File: src/rtl/draw_pkg.sv
`default_nettype none
// +----------------------------------------------------------------------+
// | Module   : draw_pkg                                                  |
// | Brief    : Shared state encoding, drawable-area defaults and helpers |
// |            for the pixel-drawing blocks (arbiter, blink, ASCII).     |
// | Revision : 1.0 - initial release                                     |
// +----------------------------------------------------------------------+
package draw_pkg;

  // Arbiter ownership states
  typedef enum logic [1:0] {
    ST_IDLE = 2'd0,
    ST_OWN  = 2'd1,
    ST_GAP  = 2'd2
  } draw_state_t;

  // Default drawable area of the VGA fill block
  localparam int c_h_res_def = 160;
  localparam int c_v_res_def = 120;

  // Convert a one-hot vector (up to 8 clients) to its index
  function automatic logic [2:0] onehot_to_idx(input logic [7:0] oh);
    logic [2:0] idx;
    idx = 3'd0;
    for (int i = 0; i < 8; i++) begin
      if (oh[i]) idx = idx | 3'(i);
    end
    return idx;
  endfunction

endpackage
`default_nettype wire

File: src/rtl/draw_arbiter_rr_pick.sv
`default_nettype none
// +----------------------------------------------------------------------+
// | Module   : rr_pick                                                   |
// | Brief    : Combinational winner selection. Round-robin search from   |
// |            a start pointer, or fixed priority (lowest index wins).   |
// | Revision : 1.0 - initial release                                     |
// +----------------------------------------------------------------------+
module rr_pick #(
  parameter int N = 2
) (
  input  logic [N-1:0] req,
  input  logic [2:0]   pointer,
  input  logic         mode,     // 1 = round-robin from pointer, 0 = fixed priority
  output logic [N-1:0] win,
  output logic         valid
);

  logic [3:0] w_idx;
  logic       w_found;

  // Walk candidates in search order and take the first requester
  always_comb begin
    win     = '0;
    w_found = 1'b0;
    w_idx   = 4'd0;
    for (int k = 0; k < N; k++) begin
      w_idx = mode ? (4'(pointer) + 4'(k)) : 4'(k);
      if (w_idx >= 4'(N)) w_idx = w_idx - 4'(N);
      for (int j = 0; j < N; j++) begin
        if (!w_found && (w_idx == 4'(j)) && req[j]) begin
          win[j]  = 1'b1;
          w_found = 1'b1;
        end
      end
    end
  end

  assign valid = |req;

endmodule
`default_nettype wire

File: src/rtl/draw_arbiter.sv
`default_nettype none
// +----------------------------------------------------------------------+
// | Module   : draw_arbiter                                              |
// | Brief    : Shares one VGA pixel-write port among N draw clients.     |
// |            Registers the owner's pixel, clips to the drawable area   |
// |            and inserts a one-cycle gap between owners.               |
// | Revision : 1.0 - initial release                                     |
// +----------------------------------------------------------------------+
module draw_arbiter
  import draw_pkg::*;
#(
  parameter int N_CLIENTS = 2,
  parameter int X_W       = 9,
  parameter int Y_W       = 9,
  parameter int COLOR_W   = 3,
  parameter int RR_MODE   = 1,
  parameter int MAX_HOLD  = 0,
  parameter int H_RES     = c_h_res_def,
  parameter int V_RES     = c_v_res_def
) (
  input  logic                         CLOCK_50,
  input  logic                         reset,
  input  logic [N_CLIENTS-1:0]         req,
  input  logic [N_CLIENTS-1:0]         done,
  input  logic [N_CLIENTS-1:0]         cen,
  input  logic [N_CLIENTS*X_W-1:0]     cx,
  input  logic [N_CLIENTS*Y_W-1:0]     cy,
  input  logic [N_CLIENTS*COLOR_W-1:0] ccolor,
  output logic [N_CLIENTS-1:0]         gnt,
  output logic [X_W-1:0]               x,
  output logic [Y_W-1:0]               y,
  output logic [COLOR_W-1:0]           out_color,
  output logic                         writeEn,
  output logic [2:0]                   owner,
  output logic                         busy,
  output logic                         clipped
);

  localparam int c_hold_w = (MAX_HOLD > 0) ? $clog2(MAX_HOLD + 1) : 1;

  draw_state_t            state_q, state_d;
  logic [N_CLIENTS-1:0]   gnt_q, gnt_d;
  logic [2:0]             owner_q, owner_d;
  logic [2:0]             last_owner_q, last_owner_d;
  logic [c_hold_w-1:0]    hold_q, hold_d;
  logic [X_W-1:0]         x_q, x_d;
  logic [Y_W-1:0]         y_q, y_d;
  logic [COLOR_W-1:0]     color_q, color_d;
  logic                   we_q, we_d;
  logic                   clipped_q, clipped_d;

  logic [X_W-1:0]         w_sel_x;
  logic [Y_W-1:0]         w_sel_y;
  logic [COLOR_W-1:0]     w_sel_color;
  logic                   w_sel_cen;
  logic                   w_sel_done;
  logic                   w_sel_req;
  logic                   w_clip;
  logic                   w_timeout;
  logic                   w_release;
  logic [2:0]             w_ptr;
  logic [N_CLIENTS-1:0]   w_win;
  logic                   w_valid;

  // Round-robin search starts just past the last owner
  assign w_ptr = (last_owner_q >= 3'(N_CLIENTS - 1)) ? 3'd0 : last_owner_q + 3'd1;

  rr_pick #(
    .N (N_CLIENTS)
  ) u_rr_pick (
    .req     (req),
    .pointer (w_ptr),
    .mode    (RR_MODE != 0),
    .win     (w_win),
    .valid   (w_valid)
  );

  // Mux the current owner's signals; owner_q only ever holds a valid index
  always_comb begin
    w_sel_x     = '0;
    w_sel_y     = '0;
    w_sel_color = '0;
    w_sel_cen   = 1'b0;
    w_sel_done  = 1'b0;
    w_sel_req   = 1'b0;
    for (int i = 0; i < N_CLIENTS; i++) begin
      if (owner_q == 3'(i)) begin
        w_sel_x     = cx[i*X_W +: X_W];
        w_sel_y     = cy[i*Y_W +: Y_W];
        w_sel_color = ccolor[i*COLOR_W +: COLOR_W];
        w_sel_cen   = cen[i];
        w_sel_done  = done[i];
        w_sel_req   = req[i];
      end
    end
  end

  assign w_clip    = ({1'b0, w_sel_x} >= (X_W + 1)'(H_RES)) ||
                     ({1'b0, w_sel_y} >= (Y_W + 1)'(V_RES));
  assign w_timeout = (MAX_HOLD > 0) && (int'(hold_q) == MAX_HOLD - 1);
  assign w_release = w_sel_done || !w_sel_req || w_timeout;

  // Next-state, grant and pixel-path logic
  always_comb begin
    state_d      = state_q;
    gnt_d        = gnt_q;
    owner_d      = owner_q;
    last_owner_d = last_owner_q;
    hold_d       = hold_q;
    x_d          = x_q;
    y_d          = y_q;
    color_d      = color_q;
    we_d         = 1'b0;
    clipped_d    = 1'b0;
    case (state_q)
      ST_IDLE, ST_GAP: begin
        if (w_valid) begin
          state_d = ST_OWN;
          gnt_d   = w_win;
          owner_d = onehot_to_idx(8'(w_win));
          hold_d  = '0;
        end else begin
          state_d = ST_IDLE;
        end
      end
      ST_OWN: begin
        // Pixel is written even on the releasing cycle
        x_d       = w_sel_x;
        y_d       = w_sel_y;
        color_d   = w_sel_color;
        we_d      = w_sel_cen & ~w_clip;
        clipped_d = w_sel_cen & w_clip;
        if (hold_q != '1) hold_d = hold_q + 1'b1;
        if (w_release) begin
          state_d      = ST_GAP;
          gnt_d        = '0;
          last_owner_d = owner_q;
        end
      end
      default: begin
        state_d = ST_IDLE;
        gnt_d   = '0;
      end
    endcase
  end

  // State and output registers with synchronous active-low reset
  always_ff @(posedge CLOCK_50) begin
    if (!reset) begin
      state_q      <= ST_IDLE;
      gnt_q        <= '0;
      owner_q      <= 3'd0;
      last_owner_q <= 3'(N_CLIENTS - 1);
      hold_q       <= '0;
      x_q          <= '0;
      y_q          <= '0;
      color_q      <= '0;
      we_q         <= 1'b0;
      clipped_q    <= 1'b0;
    end else begin
      state_q      <= state_d;
      gnt_q        <= gnt_d;
      owner_q      <= owner_d;
      last_owner_q <= last_owner_d;
      hold_q       <= hold_d;
      x_q          <= x_d;
      y_q          <= y_d;
      color_q      <= color_d;
      we_q         <= we_d;
      clipped_q    <= clipped_d;
    end
  end

  assign gnt       = gnt_q;
  assign owner     = owner_q;
  assign x         = x_q;
  assign y         = y_q;
  assign out_color = color_q;
  assign writeEn   = we_q;
  assign clipped   = clipped_q;
  assign busy      = (state_q == ST_OWN);

endmodule
`default_nettype wire

File: config.mk
export PLATFORM = asap7
export DESIGN_NAME = draw_arbiter
export DESIGN_NICKNAME = d
export VERILOG_FILES = /design/src/rtl/draw_pkg.sv /design/src/rtl/draw_arbiter_rr_pick.sv /design/src/rtl/draw_arbiter.sv
export SDC_FILE = /design/constraint.sdc
export NUM_CORES = 1
export LEC_CHECK = 0
export BUFFER_PORTS_ARGS = -buffer_cell BUFx2_ASAP7_75t_R
export CAP_MARGIN = 20
export CORE_AREA = 1 1 8.3 8.5
export CORNER = TC
export CTS_BUF_LIST = BUFx16f_ASAP7_75t_R
export DETAILED_ROUTE_END_ITERATION = 8
export DIE_AREA = 0 0 9.3 9.5
export HOLD_SLACK_MARGIN = 2.0
export PLACE_DENSITY = 0.77
export SLEW_MARGIN = 20
export SYNTH_ARGS = -nofsm -noshare
export SYNTH_HDL_FRONTEND = slang
export SYNTH_SLANG_ARGS = --single-unit
File: constraint.sdc
# times in ps, capacitances in fF
create_clock -name CLOCK_50 -period 235 [get_ports CLOCK_50]
set_clock_uncertainty 20 [all_clocks]
set_input_delay 35.25 -clock CLOCK_50 [delete_from_list [all_inputs] [get_ports CLOCK_50]]
set_output_delay 35.25 -clock CLOCK_50 [all_outputs]
set_load 3 [all_outputs]
==> results.sh, run 1 <==
export IMPL_outcome="finished, final reports clean"
export IMPL_relSlewSlack=0.701
export IMPL_start_util=0.432
export IMPL_grt_pass1_vias=2084
export IMPL_cp_arrival_ps=246
export IMPL_seq_area_frac_synth=0.371
export IMPL_hold_viol=0
export IMPL_synth_seq_cells=29
export IMPL_fin_area_um2=32.2
export IMPL_rr_worst_depth=5
export IMPL_r2r_end="gnt[1]"
export IMPL_holdPathStages=3
export IMPL_ctsRootBufferMaster="BUFx16f"
export IMPL_synth_area_um2=22.8
export IMPL_finalPower_w=0.000520
export IMPL_worstHoldPathType="input pin to flip-flop"
export IMPL_ioPinCount=79
export IMPL_wirelength_um=575
export IMPL_worstReg2RegStart="owner[0]"
export IMPL_grt_max_degree=30
export IMPL_layout_drive_gt1_share=0.564
export IMPL_mostFrequentLayoutCells="BUFx2 (76), AO21x1 (46), INVx1 (31)"
export IMPL_area_growth_pct=41.2
export IMPL_port_buffers=76
export IMPL_grt_first_pass_wirelength_um=900
export IMPL_clock_path_buffers=2
export IMPL_rrSetupSlack_ps=1
export IMPL_cp_start_kind="flip-flop"
export IMPL_die_y_um=9.50
export IMPL_nNetsFinal=332
export IMPL_setup_viol=0
export IMPL_netlist_instances=196
export IMPL_ant_nets=0
export IMPL_nFillCells=344
export IMPL_cts_htree_levels=2
export IMPL_synth_area_top_cells="DFFHQNx1 (37%), AO21x1 (18%), OA211x2 (13%)"
export IMPL_fin_crit_ps=234
export IMPL_die_x_um=9.30
export IMPL_vias_per_cell=6.22
export IMPL_p_per_area_nw_per_um2=16200
export IMPL_drv_slew=0
export IMPL_rsz0062_at_grt="true"
export IMPL_via_count=2089
export IMPL_cts_buffers=5
export IMPL_cts_tree="done"
export IMPL_drc=0
export IMPL_crit_required_ps=247
export IMPL_core_um2=52.8
export IMPL_cts_sinks=29
export IMPL_maxCapViolations=0
export IMPL_drtPass1Iterations=2
export IMPL_diodes=0
export IMPL_track_usage=0.0808
export IMPL_insertion_delay_ps=39
export IMPL_min_delay_start="cen[1]"
export IMPL_slowest_stage="DFFHQNx1"
export IMPL_critPathKind="flip-flop to flip-flop"
export IMPL_wire_per_inst_um=1.71
export IMPL_fin_setup_tns_ps=0
export IMPL_synth_avg_cell_area_um2=0.116
export IMPL_yosysTopAreaCellShare=0.371
export IMPL_vdd_drop_max_uv=4760
export IMPL_min_period_over_period=0.995
export IMPL_tightest_slew_ps=95.6
export IMPL_dp_hpwl_um=423
export IMPL_cp_slowest_stage_delay_ps=55
export IMPL_yosys_area_top_type="DFFHQNx1"
export IMPL_utilization=0.610
export IMPL_rows=27
export IMPL_clkTransAtPathRegs_ps=9
export IMPL_synth_warnings=1
export IMPL_power_leakage_nw=29.5
export IMPL_gp_congestion=0.524
export IMPL_holdWs_ps=24.0
export IMPL_drt_iter0_markers=32
export IMPL_final_common_cell="BUFx2"
export IMPL_place_area_um2=29.6
export IMPL_grt_overflow=0
export IMPL_max_freq_mhz=4280
export IMPL_path_cells="BUFx6f > AND2x4 > AO32x2 > AO221x1 > OA211x2"
export IMPL_end_kind="flip-flop"
export IMPL_ys_types=24
export IMPL_dieArea_um2=88.4
export IMPL_critical_path_max_fanout=5
export IMPL_holdPathEnd="clipped"
==> state kept, by name, indices dropped and copies added (netlist names) <==
register	cells
x	9
y	9
out_color	3
gnt	2
state_q	2
clipped	1
last_owner_q	1
owner	1
writeEn	1
==> final cells by class <==
class / instances / area [µm²] / share of cell area
multi-input combinational: 117 / 11.6 / 0.360
sequential: 29 / 8.46 / 0.263
timing repair buffer: 94 / 7.23 / 0.225
clock buffer: 5 / 1.60 / 0.0499
tap: 54 / 1.57 / 0.0490
inverter: 33 / 1.52 / 0.0471
clock inverter: 2 / 0.102 / 0.00317
tie: 2 / 0.0875 / 0.00272
==> where the power goes <==
group	internal [W]	leakage, nW	switching [W]	total (W)
Combinational	0.0000733	20.3	0.0000620	0.000135
Sequential	0.000167	6.51	0.00000460	0.000171
Clock	0.000148	2.63	0.0000646	0.000213
Total	0.000388	29.5	0.000131	0.000520
==> through the flow <==
| step | cells | worst slack, ps |
|---|---|---|
| after floorplan | 197 | 2.93 |
| after global placement | 321 | 2.31 |
| after detailed placement | 321 | -0.141 |
| after CTS | 333 | 0.830 |
| after global routing | 336 | -2.82 |
| final | 336 | 1.25 |
==> worst max-delay path by stage <==
stage                from      end  slack (ps)  depth (start not counted)
2_1_floorplan    owner[0]   gnt[0]           3                          4
3_3_place_gp     owner[0]  clipped           2                          5
3_5_place_dp     owner[0]  clipped        -0.1                          5
4_1_cts        state_q[0]     busy         0.8                          4
5_1_grt          owner[0]   gnt[0]          -3                          5
6_report         owner[0]   gnt[1]           1                          5
==> critical path, delay by kind of cell (launching register included) <==
kind,cells,cell delay (ps)
compound gates,3,108
buf+inv,1,25
flops,1,55
simple gates,1,18
==> cell families (layout without fill, tap and decap cells) <==
| family | after synthesis | in the layout | share of synthesized area |
|---|---|---|---|
| AOI/OAI and AO/OA | 80 | 80 | 0.354 |
| buffers and inverters | 49 | 134 | 0.120 |
| and+or+nand+nor | 37 | 37 | 0.152 |
| DFF | 29 | 29 | 0.371 |
| other | 1 | 2 | 0.00192 |
==> metal layers <==
metal / vias to the layer above / wire [µm] / global-route usage
M7: - / 0 / 0
M6: 0 / 0 / 0
M5: 0 / 57 / 0.0569
M4: 59 / 46 / 0.0262
M3: 136 / 271 / 0.158
M2: 1061 / 200 / 0.155
M1: 833 / - / -
==> what timing repair did <==
item | in CTS | in global routing
pin swaps | 1 | 2
setup endpoints to repair | 4 | 5
gates resized for setup | 4 | 2
hold buffers | 0 | 0
gates cloned | 1 | 0
endpoints found under the hold margin | 0 | 0
setup buffers | 4 | 3
==> synth_stat cells, drive strengths merged <==
master / number
OAI21: 1
AO21: 46
OR4: 2
AND4: 2
OA211: 25
OA21: 4
AOI211: 1
INV: 33
OR3: 2
AO32: 1
TIELO: 1
BUF: 16
AND5: 1
NAND3: 1
AND2: 24
AO221: 2
NAND2: 1
DFFHQN: 29
AND3: 1
NOR2: 3
Power figures use the tool's default switching activity.
==> run 2: changes to the inputs <==
--- a/config.mk
+++ b/config.mk
@@ -9,7 +9,7 @@
 export CAP_MARGIN = 20
 export CORE_AREA = 1 1 8.3 8.5
 export CORNER = TC
-export CTS_BUF_LIST = BUFx16f_ASAP7_75t_R
+export CTS_BUF_LIST = BUFx8_ASAP7_75t_R
 export DETAILED_ROUTE_END_ITERATION = 8
 export DIE_AREA = 0 0 9.3 9.5
 export HOLD_SLACK_MARGIN = 2.0
==> run 2 against run 1 <==
Net effect:
- power is 14% lower
- wire length is 1.4% lower
- cell count is 0.30% lower
==> results.sh, run 2 (synthesized netlist as in run 1, its figures left out) <==
export IMPL_rsz0062_at_grt="true"
export IMPL_grt_first_pass_wirelength_um=885
export IMPL_track_usage=0.0803
export IMPL_rr_worst_depth=5
export IMPL_maxCapViolations=0
export IMPL_ioPinCount=79
export IMPL_nFillCells=350
export IMPL_holdWs_ps=15.5
export IMPL_critPathKind="flip-flop to flip-flop"
export IMPL_gp_congestion=0.524
export IMPL_drt_iter0_markers=13
export IMPL_insertion_delay_ps=46
export IMPL_critical_path_max_fanout=5
export IMPL_utilization=0.597
export IMPL_dp_hpwl_um=423
export IMPL_multi_input_area_um2=11.6
export IMPL_p_per_area_nw_per_um2=14100
export IMPL_finalPower_w=0.000444
export IMPL_mostFrequentLayoutCells="BUFx2 (75), AO21x1 (46), INVx1 (31)"
export IMPL_min_period_over_period=0.997
export IMPL_crit_required_ps=256
export IMPL_relSlewSlack=0.716
export IMPL_nNetsFinal=331
export IMPL_end_kind="flip-flop"
export IMPL_cts_tree="done"
export IMPL_port_buffers=76
export IMPL_seq_area_um2=8.46
export IMPL_tightest_slew_ps=90.9
export IMPL_via_count=2054
export IMPL_clkTransAtPathRegs_ps=13
export IMPL_vias_per_cell=6.13
export IMPL_cp_start_kind="flip-flop"
export IMPL_fin_crit_ps=234
export IMPL_cts_buffers=5
export IMPL_layout_drive_gt1_share=0.562
export IMPL_drv_slew=0
export IMPL_dieArea_um2=88.4
export IMPL_wire_per_inst_um=1.69
export IMPL_ant_nets=0
export IMPL_rrSetupSlack_ps=0.7
export IMPL_outcome="finished, final reports clean"
export IMPL_drc=0
export IMPL_pre_cts_ws_ps=-0.141
export IMPL_core_um2=52.8
export IMPL_cts_htree_levels=2
export IMPL_die_x_um=9.30
export IMPL_timing_final_ws_setup_ps=0.742
export IMPL_worstHoldPathType="input pin to flip-flop"
export IMPL_grt_pass1_vias=2054
export IMPL_vdd_drop_max_uv=3700
export IMPL_drtPass1Iterations=4
export IMPL_worstReg2RegStart="owner[0]"
export IMPL_grt_max_degree=30
export IMPL_final_common_cell="BUFx2"
export IMPL_area_growth_pct=38.3
export IMPL_diodes=0
export IMPL_grt_overflow=0
export IMPL_clock_path_buffers=2
export IMPL_cts_sinks=29
export IMPL_setup_viol=0
export IMPL_max_freq_mhz=4270
export IMPL_start_util=0.432
export IMPL_hold_viol=0
export IMPL_die_y_um=9.50
export IMPL_power_leakage_nw=28.2
export IMPL_crit_path_start="owner[0]"
export IMPL_cp_arrival_ps=255
export IMPL_rows=27
export IMPL_r2r_end="gnt[1]"
export IMPL_fin_setup_tns_ps=0
export IMPL_crit_end="gnt[1]"
export IMPL_ctsRootBufferMaster="BUFx8"
export IMPL_wirelength_um=567
==> run 2: cell count changes in the layout (fill, tap and decap cells not counted), sizes merged <==
cell / before / now
INV: 35 / 34
==> run 2: worst min-delay path by stage <==
stage               slack [ps]               to       startpoint  cells past startpoint
floorplan                   45          clipped           cen[1]                      2
global placement            55  last_owner_q[0]  last_owner_q[0]                      2
detailed placement          56  last_owner_q[0]  last_owner_q[0]                      2
CTS                         15          clipped           cen[1]                      3
global route                16          clipped           cen[1]                      3
finish                      15          clipped           cen[1]                      3
==> run 2: layout make-up <==
class,instances,area share
multi-input combinational,117,0.368
inverter,33,0.0486
tap,54,0.0500
clock buffer,6,0.0333
clock inverter,1,0.00139
tie,2,0.00278
sequential,29,0.269
timing repair buffer,93,0.227
==> run 2: routing by layer <==
metal | global-route usage | vias up | routed length, µm
M3 | 0.154 | 144 | 265
M7 | 0 | - | 0
M5 | 0.0603 | 0 | 58
M2 | 0.154 | 1022 | 192
M4 | 0.0276 | 57 | 51
M6 | 0 | 0 | 0
M1 | - | 831 | -
==> run 2: through the flow <==
step	std cells	instance area (µm²)
2_1_floorplan	197	22.8
3_3_place_gp	321	29.6
3_5_place_dp	321	29.6
4_1_cts	334	31.3
5_1_grt	335	31.5
6_report	335	31.5
==> run 2: timing repair <==
action / CTS / global route
setup buffers: 5 / 1
cloned: 1 / 0
gates resized for setup: 4 / 4
pin swaps: 1 / 2
hold buffers: 0 / 0
setup endpoints to repair: 4 / 4
==> run 2: where the power goes <==
group | internal, W | total [W] | switching, W
logic | 0.0000731 | 0.000135 | 0.0000617
clock network | 0.0000871 | 0.000139 | 0.0000523
registers | 0.000166 | 0.000170 | 0.00000450
==> run 2: critical path, stage by stage, from the launching register on <==
cell and delay [ps]:
DFFHQNx1 56, BUFx6f 25, AND2x4 19, AO32x2 41
AO221x1 32, OA211x2 35
==> run 3: changes to the inputs <==
--- a/config.mk
+++ b/config.mk
@@ -6,7 +6,6 @@
 export NUM_CORES = 1
 export LEC_CHECK = 0
 export BUFFER_PORTS_ARGS = -buffer_cell BUFx2_ASAP7_75t_R
-export CAP_MARGIN = 20
 export CORE_AREA = 1 1 8.3 8.5
 export CORNER = TC
 export CTS_BUF_LIST = BUFx8_ASAP7_75t_R
==> constraint.sdc (replaced) <==
# times in ps, capacitances in fF
create_clock -name CLOCK_50 -period 235 [get_ports CLOCK_50]
set_clock_uncertainty 20 [all_clocks]
set_input_delay 23.5 -clock CLOCK_50 [delete_from_list [all_inputs] [get_ports CLOCK_50]]
set_output_delay 23.5 -clock CLOCK_50 [all_outputs]
set_load 3 [all_outputs]
==> run 3 against run 2 <==
Net effect:
- core utilization is 0.19 points lower
- combinational power hardly changed
- clock power hardly changed
- via count is 0.88% higher
- setup slack better by 1.8 ps
- power is 0.27% lower
- sequential power hardly changed
- global-route usage is 0.066 points lower
- non-clock buffer count is 1 lower
- maximum frequency is 0.79% higher
- sequential share of layout area is 0.087 points higher
- largest power group unchanged
==> results.sh, run 3 (synthesized netlist as in run 1, its figures left out) <==
export IMPL_p_per_area_nw_per_um2=14100
export IMPL_drv_slew=0
export IMPL_crit_required_ps=256
export IMPL_cp_slowest_stage_delay_ps=56
export IMPL_min_period_over_period=0.989
export IMPL_wirelength_um=570
export IMPL_clkTransAtPathRegs_ps=13
export IMPL_cts_tree="done"
export IMPL_port_buffers=76
export IMPL_cts_buffers=5
export IMPL_grt_first_pass_wirelength_um=879
export IMPL_slowest_stage="DFFHQNx1"
export IMPL_start_util=0.432
export IMPL_dp_hpwl_um=423
export IMPL_gp_congestion=0.524
export IMPL_drc=0
export IMPL_nNetsFinal=330
export IMPL_fin_area_um2=31.4
export IMPL_power_leakage_nw=28.0
export IMPL_ant_nets=0
export IMPL_worstHoldPathType="input pin to flip-flop"
export IMPL_crit_buf_inv=1
export IMPL_drtPass1Iterations=2
export IMPL_max_freq_mhz=4300
export IMPL_cp_arrival_ps=254
export IMPL_outcome="finished, final reports clean"
export IMPL_core_um2=52.8
export IMPL_wire_per_inst_um=1.71
export IMPL_final_common_cell="BUFx2"
export IMPL_cts_sinks=29
export IMPL_cts_htree_levels=2
export IMPL_cp_start_kind="flip-flop"
export IMPL_maxCapViolations=0
export IMPL_fin_cells=334
export IMPL_critical_path_max_fanout=5
export IMPL_place_area_um2=29.6
export IMPL_drt_iter0_markers=17
export IMPL_critPathKind="flip-flop to flip-flop"
export IMPL_ioPinCount=79
export IMPL_wl_m4_um=48
export IMPL_layout_drive_gt1_share=0.561
export IMPL_relSlewSlack=0.716
export IMPL_diodes=0
export IMPL_clock_path_buffers=2
export IMPL_rsz0062_at_grt="true"
export IMPL_m3WireLength_um=260
export IMPL_die_x_um=9.30
export IMPL_grt_pass1_vias=2037
export IMPL_grt_max_degree=30
export IMPL_tightest_slew_ps=90.9
export IMPL_dp_cells=321
export IMPL_dieArea_um2=88.4
export IMPL_area_growth_pct=37.8
export IMPL_grt_overflow=0
export IMPL_cp_top_family="compound AO/OA/AOI/OAI gates"
export IMPL_end_kind="flip-flop"
export IMPL_die_y_um=9.50
export IMPL_fin_crit_ps=232
export IMPL_rows=27
export IMPL_vdd_drop_max_uv=3770
export IMPL_via_count=2072
export IMPL_ctsRootBufferMaster="BUFx8"
export IMPL_vias_per_cell=6.20
export IMPL_mostFrequentLayoutCells="BUFx2 (76), AO21x1 (46), INVx1 (31)"
export IMPL_setup_viol=0
export IMPL_drt_m2_wl_um=200
export IMPL_hold_viol=0
export IMPL_path_cells="BUFx6f > AND2x4 > AO32x2 > AO221x1 > OA211x2"
export IMPL_insertion_delay_ps=46
export IMPL_track_usage=0.0797
-- run 3: cell count changes in the layout (fill, tap and decap cells not counted), sizes merged --
cell,previous run,this run
BUF,99,98
-- run 3: area by class of cell --
class | instances | area [µm²]
Tie cell | 2 | 0.0875
Clock buffer | 6 | 1.05
Fill cell | 352 | 21.4
Timing Repair Buffer | 92 | 7.09
Sequential cell | 29 | 8.46
Tap cell | 54 | 1.57
Inverter | 33 | 1.50
Multi-Input combinational cell | 117 | 11.6
Clock inverter | 1 | 0.0437
-- run 3: timing repair --
action                     4_1_cts  5_1_grt
setup buffers                    3        2
hold buffers                     0        0
pin swaps                        1        3
setup endpoints to repair        4        4
resized for setup                3        3
cloned                           1        0
-- run 3: worst register-to-register path, stage delays in order (launching register included) --
cell	delay [ps]
DFFHQNx1	56
BUFx6f	25
AND2x4	19
AO32x2	41
AO221x1	31
OA211x2	35
-- run 3: final timing paths --
| kind | start | to | slack (ps) | depth (start not counted) |
|---|---|---|---|---|
| min reg2reg | last_owner_q[0] | last_owner_q[0] | 56 | 2 |
| min | cen[1] | clipped | 4 | 3 |
| max | owner[0] | gnt[1] | 3 | 5 |
| max reg2reg | owner[0] | gnt[1] | 3 | 5 |
-- run 3: stage by stage --
| stage | hold slack [ps] | utilization | power [W] | setup TNS [ps] | setup slack [ps] |
|---|---|---|---|---|---|
| after CTS | 3.12 | 0.590 | 0.000443 | 0 | 2.02 |
| after detailed placement | 53.6 | 0.561 | 0.000303 | -0.141 | -0.141 |
| after floorplan | 33.6 | - | 0.000266 | 0 | 2.93 |
| after global routing | 4.26 | 0.595 | 0.000455 | -1.90 | -1.75 |
| after global placement | 53.3 | 0.561 | 0.000302 | 0 | 2.31 |
| final | 3.79 | 0.595 | 0.000443 | 0 | 2.58 |
-- run 3: where the power goes --
group / switching (W) / internal, W
clock: 0.0000520 / 0.0000871
sequential: 0.00000455 / 0.000166
combinational: 0.0000613 / 0.0000725
-- run 3: layer usage --
| layer | global-route usage | share of wire | vias up |
|---|---|---|---|
| M1 | - | - | 829 |
| M3 | 0.152 | 0.46 | 129 |
| M6 | 0 | 0 | 0 |
| M5 | 0.0603 | 0.11 | 0 |
| M7 | 0 | 0 | - |
| M2 | 0.153 | 0.35 | 1052 |
| M4 | 0.0276 | 0.084 | 62 |
